**src/rtl/alu_rr_pkg.sv**
```systemverilog
// Shared definitions for the register-register ALU control sequencer:
// opcodes, FSM state encoding, IR field positions and decode helpers.
package alu_rr_pkg;

  localparam int IR_W = 32;

  typedef logic [4:0] opcode_t;

  localparam opcode_t OPC_ADD  = 5'b00011;
  localparam opcode_t OPC_SUB  = 5'b00100;
  localparam opcode_t OPC_SHR  = 5'b00101;
  localparam opcode_t OPC_SHL  = 5'b00110;
  localparam opcode_t OPC_ROR  = 5'b00111;
  localparam opcode_t OPC_ROL  = 5'b01000;
  localparam opcode_t OPC_AND  = 5'b01001;
  localparam opcode_t OPC_OR   = 5'b01010;
  localparam opcode_t OPC_MUL  = 5'b01111;
  localparam opcode_t OPC_DIV  = 5'b10000;
  localparam opcode_t OPC_HALT = 5'b11011;

  typedef enum logic [3:0] {
    S_IDLE = 4'd0,
    S_T0   = 4'd1,
    S_T1   = 4'd2,
    S_T2   = 4'd3,
    S_T3   = 4'd4,
    S_T4   = 4'd5,
    S_T5   = 4'd6,
    S_T6   = 4'd7,
    S_HALT = 4'd8,
    S_TRAP = 4'd9
  } state_t;

  // Register fields follow the opcode back-to-back: idx 0 = Ra, 1 = Rb, 2 = Rc.
  function automatic int field_lsb(input int opc_w, input int sel_w, input int idx);
    return IR_W - opc_w - (idx + 1) * sel_w;
  endfunction

  function automatic logic is_muldiv(input opcode_t op);
    return (op == OPC_MUL) || (op == OPC_DIV);
  endfunction

  // Halt is decoded separately and is not counted as a legal ALU operation.
  function automatic logic is_legal(input opcode_t op);
    case (op)
      OPC_ADD, OPC_SUB, OPC_SHR, OPC_SHL, OPC_ROR,
      OPC_ROL, OPC_AND, OPC_OR, OPC_MUL, OPC_DIV: return 1'b1;
      default:                                    return 1'b0;
    endcase
  endfunction

endpackage

```
**src/rtl/alu_rr_sequencer_reg_sel_decoder.sv**
```systemverilog
// Register index plus enable to one-hot select lines for the register file.
module reg_sel_decoder #(
  parameter int SEL_W = 4
) (
  input  logic [SEL_W-1:0]    sel,
  input  logic                en,
  output logic [2**SEL_W-1:0] onehot
);

  // NOTE: every output of a combinational block gets a default first, so no path leaves it unassigned and infers a latch.
  always_comb begin
    onehot = '0;
    if (en) onehot[sel] = 1'b1;
  end

endmodule

```
**src/rtl/alu_rr_sequencer.sv**
```systemverilog
// Hardwired control FSM for register-register ALU instructions: fetch with a
// memory-ready handshake, decode, execute, HI/LO writeback, halt/illegal traps.
module alu_rr_sequencer
  import alu_rr_pkg::*;
#(
  parameter int REG_SEL_W = 4,
  parameter int OPC_W     = 5,
  parameter int CNT_W     = 16,
  localparam int NUM_REGS = 2**REG_SEL_W
) (
  input  logic                Clock,
  input  logic                Clear,
  input  logic                Run,
  input  logic                Mem_ready,
  input  logic [IR_W-1:0]     IR_in,
  output logic                PCout,
  output logic                Zlowout,
  output logic                ZHighout,
  output logic                MDRout,
  output logic                MARin,
  output logic                PCin,
  output logic                MDRin,
  output logic                IRin,
  output logic                Yin,
  output logic                ZLowIn,
  output logic                ZHighIn,
  output logic                HIin,
  output logic                LOin,
  output logic                IncPC,
  output logic                Read,
  output logic [OPC_W-1:0]    ALU_op,
  output logic [NUM_REGS-1:0] Rout,
  output logic [NUM_REGS-1:0] Rin,
  output logic                Done,
  output logic                Halted,
  output logic                Illegal,
  output logic [CNT_W-1:0]    Instr_count,
  output logic [3:0]          State
);

  localparam int RA_LSB = field_lsb(OPC_W, REG_SEL_W, 0);
  localparam int RB_LSB = field_lsb(OPC_W, REG_SEL_W, 1);
  localparam int RC_LSB = field_lsb(OPC_W, REG_SEL_W, 2);

  state_t               state, state_nx;
  logic                 t1_first;
  logic [CNT_W-1:0]     count;
  logic [OPC_W-1:0]     opc;
  logic                 legal, muldiv, halt_op;
  logic [REG_SEL_W-1:0] rout_sel;
  logic                 rout_en, rin_en;
  logic                 unused_ir_bits;

  assign opc     = IR_in[IR_W-1 -: OPC_W];
  assign legal   = is_legal(opcode_t'(opc));
  assign muldiv  = is_muldiv(opcode_t'(opc));
  assign halt_op = (opcode_t'(opc) == OPC_HALT);
  assign unused_ir_bits = ^IR_in[RC_LSB-1:0];

  // NOTE: sequential state uses non-blocking assignments so every register samples pre-edge values.
  always_ff @(posedge Clock or negedge Clear) begin
    if (!Clear) begin
      state    <= S_IDLE;
      t1_first <= 1'b0;
      count    <= '0;
    end else begin
      state    <= state_nx;
      // Only the cycle right after T0 is the first cycle of T1.
      t1_first <= (state == S_T0);
      if (Done) count <= count + CNT_W'(1);
    end
  end

  always_comb begin
    state_nx = state;
    PCout    = 1'b0;  Zlowout = 1'b0;  ZHighout = 1'b0;  MDRout = 1'b0;
    MARin    = 1'b0;  PCin    = 1'b0;  MDRin    = 1'b0;  IRin   = 1'b0;
    Yin      = 1'b0;  ZLowIn  = 1'b0;  ZHighIn  = 1'b0;  HIin   = 1'b0;
    LOin     = 1'b0;  IncPC   = 1'b0;  Read     = 1'b0;  Done   = 1'b0;
    Halted   = 1'b0;  Illegal = 1'b0;  ALU_op   = '0;
    rout_en  = 1'b0;  rin_en  = 1'b0;
    rout_sel = IR_in[RC_LSB +: REG_SEL_W];
    case (state)
      S_IDLE: if (Run) state_nx = S_T0;
      S_T0: begin
        PCout = 1'b1; MARin = 1'b1; IncPC = 1'b1; ZLowIn = 1'b1;
        state_nx = S_T1;
      end
      S_T1: begin
        Zlowout = 1'b1; Read = 1'b1; MDRin = 1'b1;
        PCin    = t1_first;
        if (Mem_ready) state_nx = S_T2;
      end
      S_T2: begin
        MDRout = 1'b1; IRin = 1'b1;
        state_nx = S_T3;
      end
      S_T3: begin
        if (halt_op)     state_nx = S_HALT;
        else if (!legal) state_nx = S_TRAP;
        else begin
          rout_en  = 1'b1;
          rout_sel = IR_in[RB_LSB +: REG_SEL_W];
          Yin      = 1'b1;
          state_nx = S_T4;
        end
      end
      S_T4: begin
        rout_en = 1'b1; ALU_op = opc; ZLowIn = 1'b1; ZHighIn = muldiv;
        state_nx = S_T5;
      end
      S_T5: begin
        Zlowout = 1'b1;
        if (muldiv) begin
          LOin     = 1'b1;
          state_nx = S_T6;
        end else begin
          rin_en   = 1'b1;
          Done     = 1'b1;
          state_nx = Run ? S_T0 : S_IDLE;
        end
      end
      S_T6: begin
        ZHighout = 1'b1; HIin = 1'b1; Done = 1'b1;
        state_nx = Run ? S_T0 : S_IDLE;
      end
      S_HALT:  Halted  = 1'b1;
      S_TRAP:  Illegal = 1'b1;
      default: state_nx = S_IDLE;
    endcase
  end

  reg_sel_decoder #(.SEL_W(REG_SEL_W)) u_rout_dec (
    .sel    (rout_sel),
    .en     (rout_en),
    .onehot (Rout)
  );

  reg_sel_decoder #(.SEL_W(REG_SEL_W)) u_rin_dec (
    .sel    (IR_in[RA_LSB +: REG_SEL_W]),
    .en     (rin_en),
    .onehot (Rin)
  );

  assign Instr_count = count;
  assign State       = state;

endmodule

```
**config.mk**
```make
export PLATFORM = ihp-sg13g2
export DESIGN_NAME = alu_rr_sequencer
export DESIGN_NICKNAME = d
export VERILOG_FILES = /design/src/rtl/alu_rr_pkg.sv /design/src/rtl/alu_rr_sequencer_reg_sel_decoder.sv /design/src/rtl/alu_rr_sequencer.sv
export SDC_FILE = /design/constraint.sdc
export NUM_CORES = 1
export LEC_CHECK = 0
export BUFFER_PORTS_ARGS = -buffer_cell sg13g2_buf_2
export CELL_PAD_IN_SITES_DETAIL_PLACEMENT = 1
export CELL_PAD_IN_SITES_GLOBAL_PLACEMENT = 2
export CORE_MARGIN = 20
export CORE_UTILIZATION = 25
export DETAILED_ROUTE_END_ITERATION = 10
export GPL_ROUTABILITY_DRIVEN = 0
export PLACE_DENSITY_LB_ADDON = 0.08
export SETUP_SLACK_MARGIN = 0.1
export SLEW_MARGIN = 0
export SYNTH_ARGS = -nofsm -noshare
export SYNTH_HDL_FRONTEND = slang
export SYNTH_SLANG_ARGS = --single-unit
```
**constraint.sdc**
```tcl
create_clock -name Clock -period 1.6 [get_ports Clock]
set_clock_uncertainty 0.15 [all_clocks]
set_input_delay 0.08 -clock Clock [delete_from_list [all_inputs] [get_ports Clock]]
set_output_delay 0.08 -clock Clock [all_outputs]
set_load 0.005 [all_outputs]
```
**ihp-sg13g2_excerpts/config.mk**
```make
# From ihp-sg13g2/config.mk (excerpt)
# A value set with ?= is a default, which the design's own settings replace.
export DONT_USE_CELLS += \
sg13g2_lgcp_1 \
sg13g2_sighold \
sg13g2_slgcp_1 \
sg13g2_dfrbp_2
export IO_PLACER_V ?= Metal2
export IO_PLACER_H ?= Metal3
export CORE_MARGIN ?= 17.5
export PLACE_DENSITY ?= 0.65
export MIN_ROUTING_LAYER    ?= Metal2
export MAX_ROUTING_LAYER    ?= Metal5
```
**ihp-sg13g2_excerpts/tech.lef**
```lef
# From ihp-sg13g2/lef/sg13g2_tech.lef (excerpt)
LAYER Metal1
  TYPE ROUTING ;
  DIRECTION HORIZONTAL ;
  PITCH 0.42 ;
  WIDTH 0.16 ;
END Metal1
LAYER Metal2
  TYPE ROUTING ;
  DIRECTION VERTICAL ;
  PITCH 0.48 ;
  WIDTH 0.20 ;
END Metal2
LAYER Metal3
  TYPE ROUTING ;
  DIRECTION HORIZONTAL ;
  PITCH 0.42 ;
  WIDTH 0.20 ;
END Metal3
LAYER Metal4
  TYPE ROUTING ;
  DIRECTION VERTICAL ;
  PITCH 0.48 ;
  WIDTH 0.20 ;
END Metal4
LAYER Metal5
  TYPE ROUTING ;
  DIRECTION HORIZONTAL ;
  PITCH 0.42 ;
  WIDTH 0.20 ;
END Metal5
# From ihp-sg13g2/lef/sg13g2_stdcell.lef (excerpt)
SITE CoreSite
  CLASS CORE ;
  SIZE 0.48 BY 3.78 ;
END CoreSite
```
**ihp-sg13g2_excerpts/setRC.tcl**
```tcl
# From ihp-sg13g2/setRC.tcl (excerpt)
# Resistance in kohm and capacitance in pF, per um of wire. Final timing uses extracted values instead.
set_layer_rc -layer Metal2 -resistance 2.53519E-03 -capacitance 1.69121E-04
set_layer_rc -layer Metal3 -resistance 1.54329E-03 -capacitance 1.82832E-04
set_layer_rc -layer Metal4 -resistance 6.31424E-04 -capacitance 1.66454E-04
set_layer_rc -layer Metal5 -resistance 6.84051E-04 -capacitance 8.57431E-05
set_wire_rc -signal -resistance 2.07259E-03 -capacitance 1.73072E-04
set_wire_rc -clock -resistance 2.48603E-03 -capacitance 1.44812E-04
```
**ihp-sg13g2_excerpts/cells.lib**
```liberty
/* Excerpt of the cell library that the flow read, with its values unchanged. Cells: for some kinds
   of gate, the type with the most total area after synthesis of the first run. Some cells of the
   worst setup path after synthesis of the first run are included. Some of that path's arcs have
   their delay table, in full. Further tables are examples, with their first few index points only.
   Everything else is left out. */
/* ihp-sg13g2/lib/sg13g2_stdcell_typ_1p20V_25C.lib */
library (sg13g2_stdcell_typ_1p20V_25C) {
  delay_model : table_lookup;
  capacitive_load_unit (1,pf);
  leakage_power_unit : "1pW";
  time_unit : "1ns";
  voltage_unit : "1V";
  input_threshold_pct_fall : 50;
  input_threshold_pct_rise : 50;
  nom_temperature : 25;
  nom_voltage : 1.2;
  output_threshold_pct_fall : 50;
  output_threshold_pct_rise : 50;
  slew_lower_threshold_pct_fall : 20;
  slew_lower_threshold_pct_rise : 20;
  slew_upper_threshold_pct_fall : 80;
  slew_upper_threshold_pct_rise : 80;
  operating_conditions (sg13g2_stdcell_typ_1p20V_25C) {
    process : 1;
    temperature : 25;
    voltage : 1.2;
  }
  lu_table_template (TIMING_DELAY_7x7ds1) {
    variable_1 : input_net_transition;
    variable_2 : total_output_net_capacitance;
  }
  power_lut_template (passive_POWER_7x1ds1) {
    variable_1 : input_transition_time;
  }
  cell (sg13g2_dfrbpq_1) {
    area : 48.9888;
    cell_leakage_power : 510.516;
    pin (Q) {
      direction : "output";
      function : "IQ";
      timing () {
        related_pin : "CLK";
        timing_sense : non_unate;
        timing_type : rising_edge;
        cell_rise (TIMING_DELAY_7x7ds1) {
          index_1 ("0.0186, 0.0966, 0.174, 0.3294, 0.6408, 1.263, 2.5074");
          index_2 ("0.001, 0.0234, 0.039, 0.0648, 0.108, 0.18, 0.3");
          values ( \
            "0.156312, 0.221556, 0.264872, 0.336742, 0.456284, 0.655461, 0.98727", \
            "0.193883, 0.259702, 0.303134, 0.374646, 0.494267, 0.693571, 1.02603", \
            "0.219552, 0.28525, 0.328671, 0.400172, 0.519756, 0.718981, 1.05283", \
            "0.258003, 0.323679, 0.367198, 0.438686, 0.558207, 0.75734, 1.0894", \
            "0.313349, 0.378983, 0.422406, 0.494019, 0.613563, 0.812697, 1.14462", \
            "0.389671, 0.455303, 0.498808, 0.570266, 0.689911, 0.889149, 1.22102", \
            "0.492522, 0.55849, 0.601935, 0.673454, 0.793027, 0.992345, 1.32417" \
          );
        }
      }
    }
    pin (CLK) {
      direction : "input";
      capacitance : 0.00276968;
      internal_power () {
        rise_power (passive_POWER_7x1ds1) {
          index_1 ("0.0186, 0.0966, 0.174");
          values ( \
            "0.0110468, 0.0106605, 0.0106869" \
          );
        }
      }
    }
    pin (D) {
      direction : "input";
      capacitance : 0.00141962;
    }
    pin (RESET_B) {
      direction : "input";
      capacitance : 0.00508666;
    }
    ff (IQ,IQN) {
      clear : "RESET_B'";
      clocked_on : "CLK";
      next_state : "D";
    }
  }
  cell (sg13g2_nand4_1) {
    area : 10.8864;
    pin (Y) {
      direction : "output";
      function : "!(A*B*C*D)";
      timing () {
        related_pin : "B";
        timing_sense : negative_unate;
        timing_type : combinational;
        cell_fall (TIMING_DELAY_7x7ds1) {
          index_1 ("0.0186, 0.0966, 0.174, 0.3294, 0.6408, 1.263, 2.5074");
          index_2 ("0.001, 0.0234, 0.039, 0.0648, 0.108, 0.18, 0.3");
          values ( \
            "0.0712232, 0.249198, 0.371532, 0.573904, 0.912287, 1.4768, 2.41725", \
            "0.0971045, 0.281225, 0.404159, 0.607289, 0.945852, 1.51009, 2.45048", \
            "0.115536, 0.311595, 0.435433, 0.638403, 0.97753, 1.54208, 2.48256", \
            "0.142168, 0.366828, 0.495835, 0.701153, 1.0408, 1.60588, 2.54714", \
            "0.179651, 0.458491, 0.602686, 0.821321, 1.16821, 1.73442, 2.67545", \
            "0.235331, 0.597597, 0.774187, 1.02576, 1.4034, 1.98936, 2.93715", \
            "0.322433, 0.80121, 1.02814, 1.34115, 1.78887, 2.44142, 3.4374" \
          );
        }
      }
    }
    pin (A) {
      direction : "input";
      capacitance : 0.00287103;
    }
    pin (B) {
      direction : "input";
      capacitance : 0.00301034;
    }
    pin (C) {
      direction : "input";
      capacitance : 0.00302907;
    }
    pin (D) {
      direction : "input";
      capacitance : 0.00299934;
    }
  }
  cell (sg13g2_nor2_1) {
    area : 7.2576;
    cell_leakage_power : 82.9235;
    pin (Y) {
      direction : "output";
      function : "!(A+B)";
    }
    pin (A) {
      direction : "input";
      capacitance : 0.00304068;
    }
    pin (B) {
      direction : "input";
      capacitance : 0.00291906;
    }
  }
  cell (sg13g2_nor4_2) {
    area : 21.7728;
    pin (Y) {
      direction : "output";
      function : "!(A+B+C+D)";
      timing () {
        related_pin : "A";
        timing_sense : negative_unate;
        timing_type : combinational;
        cell_rise (TIMING_DELAY_7x7ds1) {
          index_1 ("0.0186, 0.0966, 0.174, 0.3294, 0.6408, 1.263, 2.5074");
          index_2 ("0.001, 0.0468, 0.078, 0.1296, 0.216, 0.36, 0.6");
          values ( \
            "0.111204, 0.386114, 0.570494, 0.875226, 1.38517, 2.23498, 3.65122", \
            "0.13666, 0.41212, 0.597162, 0.9026, 1.41326, 2.26325, 3.67965", \
            "0.153314, 0.431654, 0.616906, 0.92241, 1.43355, 2.28362, 3.69974", \
            "0.175937, 0.465974, 0.651832, 0.95763, 1.47227, 2.31937, 3.73643", \
            "0.202236, 0.523651, 0.715443, 1.02435, 1.53574, 2.3867, 3.80406", \
            "0.226634, 0.61119, 0.819002, 1.14323, 1.66535, 2.51877, 3.93516", \
            "0.251214, 0.738489, 0.981652, 1.3404, 1.89618, 2.77534, 4.20275" \
          );
        }
      }
    }
    pin (A) {
      direction : "input";
      capacitance : 0.00575888;
    }
    pin (B) {
      direction : "input";
      capacitance : 0.00571716;
    }
    pin (C) {
      direction : "input";
      capacitance : 0.00567206;
    }
    pin (D) {
      direction : "input";
      capacitance : 0.00553397;
    }
  }
  cell (sg13g2_o21ai_1) {
    area : 9.072;
    cell_leakage_power : 126.64;
    pin (Y) {
      direction : "output";
      function : "!((A1+A2)*B1)";
    }
    pin (A1) {
      direction : "input";
      capacitance : 0.00337155;
    }
    pin (A2) {
      direction : "input";
      capacitance : 0.0033406;
    }
    pin (B1) {
      direction : "input";
      capacitance : 0.00320963;
    }
  }
}
```
* After elaboration in Yosys (flattened, before gate mapping)
Memories as Yosys holds them, arrays and structs flattened.
Index checks and enable logic that the tools add are counted.
** Storage, ports and cells
- Memories :: 1
- Input port bits :: 36
- Flip-flop bits (word level) :: 21
- Word-level logic and storage cells :: 68
- Memory bits (read-only) :: 32
- Output and inout port bits :: 75
** Operators by class
- Order comparisons :: 4
- Equality and inequality tests :: 14
- Reduce and logical (&&, ||, !) cells :: 8
- Add/subtract/negate cells :: 1
- Bitwise logic cells :: 1
- Muxes and demuxes :: 36
** Memory list
- (name not given) :: words 32, bits a word 1, read ports 1, clocked after memory_dff 0, write ports 0, RTL line alu_rr_pkg.sv:45 : case (op)
** Operator list (number)
- $pmux W4 S9 :: 1
- $mux W16 :: 2
- $mux W4 :: 7
- $mux W1 :: 20
- $add A16 B1 Y16 const B :: 1
- $eq A4 B3 Y1 const B :: 4
- $eq A5 B5 Y1 const B :: 2
- $lt A4 B5 Y1 const B :: 2
- $demux W1 S4 :: 2
- $eq A4 B2 Y1 const B :: 2
- $eq A4 B4 Y1 const B :: 2
- $ge A4 B1 Y1 const B :: 2
- $reduce_or A2 Y1 :: 3
- $eq A5 B4 Y1 const B :: 1
- $mux W5 :: 1
- $eq A4 B1 Y1 const B :: 1
- $logic_not A4 Y1 :: 1
- $ne A2 B2 Y1 const B :: 2
- $pmux W1 S2 :: 2
- $mux W3 :: 1
- $reduce_and A3 Y1 :: 1
- $logic_and A1 B1 Y1 :: 2
- $logic_or A1 B1 Y1 :: 1
- $not A1 Y1 :: 1

* Depth between registers and ports, before layout
Gate-level depths: netlist of the first run.
An unclocked memory read counts as a cell.
- Word-level depth :: 9
- Gate-level depth with buffers :: 7
- Depth with buffers taken out :: 5

* Hierarchy
Synthesis of the first run repeated with hierarchy kept, for this count alone.
** Second synthesis, totals
- Cells, all modules :: 184
- Area total of the unflattened synthesis :: 2683.4 sq um
** By module, submodules not included
- alu_rr_sequencer :: instances 1, cells an instance 138, area each 2262.5 sq um, sequential area each 1028.8 sq um
- reg_sel_decoder at u_rout_dec :: instances 1, cells an instance 23, area each 214.1 sq um, sequential area each 0.0 sq um
- reg_sel_decoder at u_rin_dec :: instances 1, cells an instance 23, area each 206.8 sq um, sequential area each 0.0 sq um

* Worst setup path before layout of the first run
Ideal clock, no wire load.
- Path kind :: register -> register
- Start point :: reg count[3] (netlist: Instr_count[3])
- End point :: reg count[14] (netlist: Instr_count[14])
- Setup slack :: 390 ps
- Clock period less this slack :: 1210 ps
- Buffers on the path :: 0
- Library setup time :: 128 ps
- Cell stages (with the launch flop) :: 6
- Arrival :: 932 ps
- Data required time :: 1322 ps
- Cell sequence :: dfrbpq_1 nand4_1 nor4_2 nand2_2 nor3_1 xnor2_1
** On the way
- Longest elaborated chain between the ends :: 1
** RTL lines
- from (decl) :: RTL line alu_rr_sequencer.sv:47 : logic [CNT_W-1:0] count;
- from (signal assigned) :: RTL line alu_rr_sequencer.sv:70 : if (Done) count <= count + CNT_W'(1);
- $add A16 B1 Y16 :: RTL line alu_rr_sequencer.sv:70
Every way passes these cells.
A chain may end at the register's enable or synchronous reset.

* Final worst setup path of the first run
- Start point :: reg state[0] (netlist: State[0])
- End point :: out Rout[14]
** On the way
- Longest elaborated chain between the ends :: 7
** RTL lines
- from (decl) :: RTL line alu_rr_sequencer.sv:45 : state_t state, state_nx;
- from (signal assigned) :: RTL line alu_rr_sequencer.sv:67 : state <= state_nx;
- $eq A4 B3 Y1 :: RTL line alu_rr_sequencer.sv:83 : case (state)
- $mux W4 :: RTL line alu_rr_sequencer.sv:83
- $lt A4 B5 Y1 (implied by the code) / $ge A4 B1 Y1 (equally long branches) :: RTL line alu_rr_sequencer_reg_sel_decoder.sv:13 : if (en) onehot[sel] = 1'b1;
- $logic_and A1 B1 Y1 (implied by the code) :: RTL line alu_rr_sequencer_reg_sel_decoder.sv:13
- $mux W1 (implied by the code) :: RTL line alu_rr_sequencer_reg_sel_decoder.sv:13
- $demux W1 S4 :: RTL line alu_rr_sequencer_reg_sel_decoder.sv:13
- $mux W16 (*) :: RTL line alu_rr_sequencer_reg_sel_decoder.sv:13
- to (decl) :: RTL line alu_rr_sequencer.sv:32 : output logic [NUM_REGS-1:0] Rout,
Mark *: on every way between the ends. The rest lies on a longest branch, timed or not.

* Use of the excerpt's cells after synthesis of the first run
** Instances and area
- dfrbpq_1 :: number 21, area of all instances 1028.8 sq um
- nor2_1 :: number 29, area of all instances 210.5 sq um
- o21ai_1 :: number 20, area of all instances 181.4 sq um
- nand4_1 :: number 11, area of all instances 119.8 sq um
- nor4_2 :: number 2, area of all instances 43.5 sq um
- other types (25) :: number 147, area of all instances 1400.6 sq um
- total :: number 230, area of all instances 2984.6 sq um

* Slew, load and delay along the worst setup path after synthesis of the first run
Ideal clock, no wire load.
** Start of the path
- Path kind :: register -> register
- Launch clock arrival :: 0.0000 ns
** Arc by arc
- dfrbpq_1 :: arc CLK->Q, edge in and out rise->rise, slew at the input 0.0000 ns, fanout 4, load capacitance 0.0170 pF, cell delay 0.1939 ns
- nand4_1 :: arc B->Y, edge in and out rise->fall, slew at the input 0.0786 ns, fanout 4, load capacitance 0.0173 pF, cell delay 0.2244 ns
- nor4_2 :: arc A->Y, edge in and out fall->rise, slew at the input 0.2241 ns, fanout 2, load capacitance 0.0091 pF, cell delay 0.2105 ns
- nand2_2 :: arc B->Y, edge in and out rise->fall, slew at the input 0.1465 ns, fanout 3, load capacitance 0.0110 pF, cell delay 0.0932 ns
- nor3_1 :: arc C->Y, edge in and out fall->rise, slew at the input 0.0583 ns, fanout 1, load capacitance 0.0051 pF, cell delay 0.1050 ns
- xnor2_1 :: arc B->Y, edge in and out rise->rise, slew at the input 0.1081 ns, fanout 1, load capacitance 0.0014 pF, cell delay 0.1048 ns
** End of the path
- Arrival :: 0.9317 ns
- Data required time :: 1.3221 ns
- Setup slack :: 0.3904 ns

==> run metrics, run 1 <==
DP Wirelength=7.56 mm; sequential fraction of the synthesis area=0.345; setup_tns=0 ns; worst-skew pair later-pin latency=0.19 ns; ys flop type=dfrbpq_1; commonest non-fill, non-tap cell in the layout=buf_2; max-fanout violation count=0; GR Overflow Total=0; CTS sink count=21; fin crit period=1.40 ns; # Taps=0; CTS Buffer Depth=2; # rows=28; WL final=8.99 mm; WS Path Type=reg2out; DIE WIDTH=149 um; drt first pass iters=4; post-synth top area share=0.345; Layout area overhead=39.2%; Final nets=390; Max VDD drop=0.00631 V; largest cells by area after synthesis=dfrbpq_1 (34%), nor2_1 (7.1%), nor3_1 (6.1%); layout cell share with drive strength beyond 1=0.346; Core Box Area=11,500 um2; critical path arrival=1.17 ns; die area=22,300 um2; Antenna diodes=0; clock-pin slew on the worst setup and hold paths=0.04 ns; vias in the first global route=2,002; mapped cell area=2980 um2; Worst Setup Start Kind=register; ANT nets after route=0; syn avg cell area=13.0 um2; crit path from=State[0]$_DFFE_PN0P_; outcome=finished clean; RR Startpoint=Instr_count[2]$_DFFE_PN0P_; Final Hold Viols=0; chip height=149 um; Worst setup EP type=output port; most frequent cells in the layout=buf_2 (100), nor2_1 (28), buf_1 (24); Power Dens Cells=475 nW/um2; Max Fclk=712 MHz; initial antenna violation count=0; # IOs=111; via/cell ratio=5.20; crit-path max FO=7; Worst R2R Path Depth=5; Slew Limit Fails=0; worst hold path class=in2reg; DR WL/cell=25.3 um; largest area contributor in the netlist=dfrbpq_1; clock buffer count from CTS=5; via count=1,846; Mapped Cells=230; Slew HR=0.878; DRC=0; CTS tree=built; Setup-failing EPs final=0; Post-Syn Nets=266; Leakage=447 nW; worst-margin pin slew=0.306 ns; global-route wire length before repair=13.5 mm; worst min-delay path startpoint=Mem_ready; Yosys reg bits=21; Final period util=0.877; Syn. warnings=1; number of fill cells in the layout=899; largest net degree at the start of global routing=9; Crit path required time=1.37 ns; Root Driver=buf_4; hold path cells=5; gr usage total=0.0537; H-tree levels=2; starting DRC count in detailed routing=50; RSZ-0062 raised after global routing=no; Max Cap Viol=0; Util after Layout=0.360; # port buffers=95; Initial Utilization=0.259; Synth cell types=30
worst max-delay path, cell delays in order, from the launching register on:
cell      delay, ns
dfrbpq_1       0.22
buf_4          0.12
nor2_2         0.12
buf_1          0.10
nand4_1        0.11
buf_4          0.12
o21ai_1        0.09
buf_2          0.11
final cells by class:
| class | instances | area, um2 | area share |
|---|---|---|---|
| timing repair buffer | 129 | 1160 | 0.278 |
| multi-input combinational | 180 | 1790 | 0.430 |
| sequential | 21 | 1030 | 0.248 |
| inverter | 17 | 92.5 | 0.0223 |
| clock buffer | 5 | 72.6 | 0.0175 |
| clock inverter | 3 | 16.3 | 0.00393 |
Yosys cell counts (3+ instances only):
master and instances:
nor2_1 29, dfrbpq_1 21, nand2_1 21, nor3_1 20
o21ai_1 20, inv_1 17, nand4_1 11, nand2b_1 10
nand3_1 9, xnor2_1 9, xor2_1 9, buf_1 8
and2_1 7, nor2b_1 6, nand3b_1 5, a21oi_1 4
and3_1 3, buf_2 3
metal layers:
metal   routed length [um]  GRT usage  share of wire  vias up
Metal4                  31          0         0.0034        0
Metal2                4750      0.131           0.53      800
Metal1                   -          -              -     1036
Metal5                   0          0              0        -
Metal3                4200     0.0885           0.47       10
registers in the layout, indices dropped and copies added, names as in the netlist:
signal / flops
State: 4
t1_first: 1
Instr_count: 16
cells by family after synthesis:
| kind of cell | synth area share |
|---|---|
| AO/OA/AOI/OAI | 0.0845 |
| AND/OR/NAND/NOR | 0.413 |
| multiplexers | 0.00608 |
| buffers and inverters | 0.0644 |
| flip-flops | 0.345 |
| XOR/XNOR | 0.0875 |
stage by stage:
stage / power [W] / hold WS (ns) / area [um2] / setup slack [ns] / instances
detailed placement: 0.00171 / 0.125 / 3920 / 0.134 / 337
floorplan: 0.00133 / 0.0270 / 2980 / 0.390 / 230
CTS: 0.00196 / 0.124 / 4080 / 0.104 / 350
finish: 0.00197 / 0.126 / 4150 / 0.196 / 355
global route: 0.00211 / 0.135 / 4150 / 0.0740 / 355
global placement: 0.00171 / 0.117 / 3920 / 0.147 / 337
path summary, 6_finish.rpt:
path / endpoint / slack, ns
max: Rout[14] / 0.20
min: State[0]$_DFFE_PN0P_ / 0.13
max reg2reg: Instr_count[14]$_DFFE_PN0P_ / 0.26
min reg2reg: Instr_count[15]$_DFFE_PN0P_ / 0.13
max in group asynchronous: Instr_count[4]$_DFFE_PN0P_ / 0.66
min in group asynchronous: Instr_count[10]$_DFFE_PN0P_ / 0.34
power breakdown:
group,switching [W],internal [W]
Sequential,0.0000840,0.000846
Combinational,0.000412,0.000390
Clock,0.000119,0.000121
repair_timing:
action                                 4_1_cts  5_1_grt
pin swaps                                    4        5
setup endpoints to repair                   18       33
endpoints found under the hold margin        5        0
hold buffers                                 1        0
setup buffers                                4        5
gates resized for setup                      3        9
No activity file was read; power rests on OpenSTA's default activity.
==> inputs of run 2 (changes only) <==
--- a/config.mk
+++ b/config.mk
@@ -12,7 +12,7 @@
 export CORE_UTILIZATION = 25
 export DETAILED_ROUTE_END_ITERATION = 10
 export GPL_ROUTABILITY_DRIVEN = 0
-export PLACE_DENSITY_LB_ADDON = 0.08
+export PLACE_DENSITY = 0.84
 export SETUP_SLACK_MARGIN = 0.1
 export SLEW_MARGIN = 0
 export SYNTH_ARGS = -nofsm -noshare
==> run metrics, run 2 (same netlist as run 1, synthesis figures left out) <==
outcome=finished clean; Util after Layout=0.362; WHS=0.130 ns; placed cell count=329; chip height=149 um; Final period util=0.883; commonest non-fill, non-tap cell in the layout=buf_2; Max Fclk=708 MHz; GR Overflow Total=0; CTS Buffer Depth=2; Max Cap Viol=0; clock buffer count from CTS=5; # rows=28; fin crit period=1.41 ns; # IOs=111; gr usage total=0.0559; Slowest-stage cell, CP=dfrbpq_2; # Taps=0; die area=22,300 um2; layout cell share with drive strength beyond 1=0.356; Gate power share=0.406; Setup-failing EPs final=0; Slew Limit Fails=0; CP cell instances=nand2b_2 -> or2_1 -> nor3_2 -> nand3_1 -> o21ai_1 -> buf_2; ANT nets after route=0; Crit path required time=1.37 ns; DR WL Metal4=22 um; Layout area overhead=39.8%; H-tree levels=2; worst-margin pin slew=0.302 ns; Max VDD drop=0.00795 V; DRC=0; Slew HR=0.880; RSZ-0062 raised after global routing=yes; Leakage=441 nW; Final nets=392; via count=1,918; largest net degree at the start of global routing=9; max incr delay on CP=0.24 ns; Core Box Area=11,500 um2; crit-path max FO=8; starting DRC count in detailed routing=96; Metal2 Routed Length=5.35 mm; Final Hold Viols=0; most frequent cells in the layout=buf_2 (103), nor2_1 (28), buf_1 (24); Metal3 WL=4.16 mm; setup_tns=0 ns; DIE WIDTH=149 um; worst hold path class=reg2reg; CTS tree=built; vias in the first global route=2,001; Antenna diodes=0; WS Path Type=reg2out; Worst setup EP type=output port; Initial Utilization=0.259; max reg flops=16; clock share of power=0.120; via/cell ratio=5.37; sw power=0.000633 W; DR WL/cell=26.7 um; Worst Setup Start Kind=register; Power Dens Cells=477 nW/um2; initial antenna violation count=0; max-fanout violation count=0; worst-skew pair later-pin latency=0.19 ns; Int Pwr=0.00136 W; sequential power share=0.474; drt first pass iters=4; r2r setup slk=0.25 ns; CTS sink count=21; sw frac=0.318; Final Non-Filler Cells=357; # port buffers=95; WL final=9.53 mm; global-route wire length before repair=13.8 mm; critical path arrival=1.18 ns; DP Wirelength=8.02 mm; Root Driver=buf_4; clock-pin slew on the worst setup and hold paths=0.04 ns
## run 2: per-layer routing
metal   vias up  share of wire  global-route usage
Metal3        7           0.44              0.0863
Metal2      878           0.56               0.144
Metal4        0         0.0023                   0
Metal1     1033              -                   -
Metal5        -              0                   0
## run 2: final cells by class
class                           instances  area (um2)
Clock inverter                          3        16.3
Fill cell                             914        7360
Sequential cell                        21        1040
Multi-Input combinational cell        180        1790
Timing Repair Buffer                  131        1170
Inverter                               17        92.5
Clock buffer                            5        72.6
## run 2: worst paths after layout
path | start | endpoint | cells past startpoint
max | State[1]$_DFFE_PN0P_ | Rout[12] | 6
min | Instr_count[15]$_DFFE_PN0P_ | Instr_count[15]$_DFFE_PN0P_ | 1
max reg2reg | State[2]$_DFFE_PN0P_ | Instr_count[11]$_DFFE_PN0P_ | 7
min reg2reg | Instr_count[15]$_DFFE_PN0P_ | Instr_count[15]$_DFFE_PN0P_ | 1
max in group asynchronous | Clear | t1_first$_DFF_PN0_ | 3
min in group asynchronous | Clear | Instr_count[12]$_DFFE_PN0P_ | 2
## run 2: metrics by stage
step	total power, W	setup slack [ns]	instance area (um2)
2_1_floorplan	0.00133	0.390	2980
3_3_place_gp	0.00168	0.149	3870
3_5_place_dp	0.00170	0.132	3870
4_1_cts	0.00197	0.116	4040
5_1_grt	0.00212	0.0885	4170
6_report	0.00199	0.187	4170
## run 2: worst max-delay path: cells and delay by family (launching register included)
kind,cells,cell delay [ns]
and+or+nand+nor,4,0.59
DFF,1,0.24
buffers and inverters,1,0.11
AOI/OAI and AO/OA,1,0.06
## run 2: power groups by stage
stage | logic [W] | registers, W | clock network [W]
3_3_place_gp | 0.000739 | 0.000946 | 0
3_5_place_dp | 0.000755 | 0.000947 | 0
2_1_floorplan | 0.000418 | 0.000910 | 0
4_1_cts | 0.000784 | 0.000941 | 0.000246
6_report | 0.000808 | 0.000943 | 0.000238
5_1_grt | 0.000898 | 0.000955 | 0.000263
## run 2: what timing repair did
action | CTS | global route
gates resized for setup | 3 | 6
setup buffers | 6 | 13
hold buffers | 1 | 0
pin swaps | 3 | 10
hold endpoints to repair | 5 | 0
setup endpoints to repair | 31 | 36
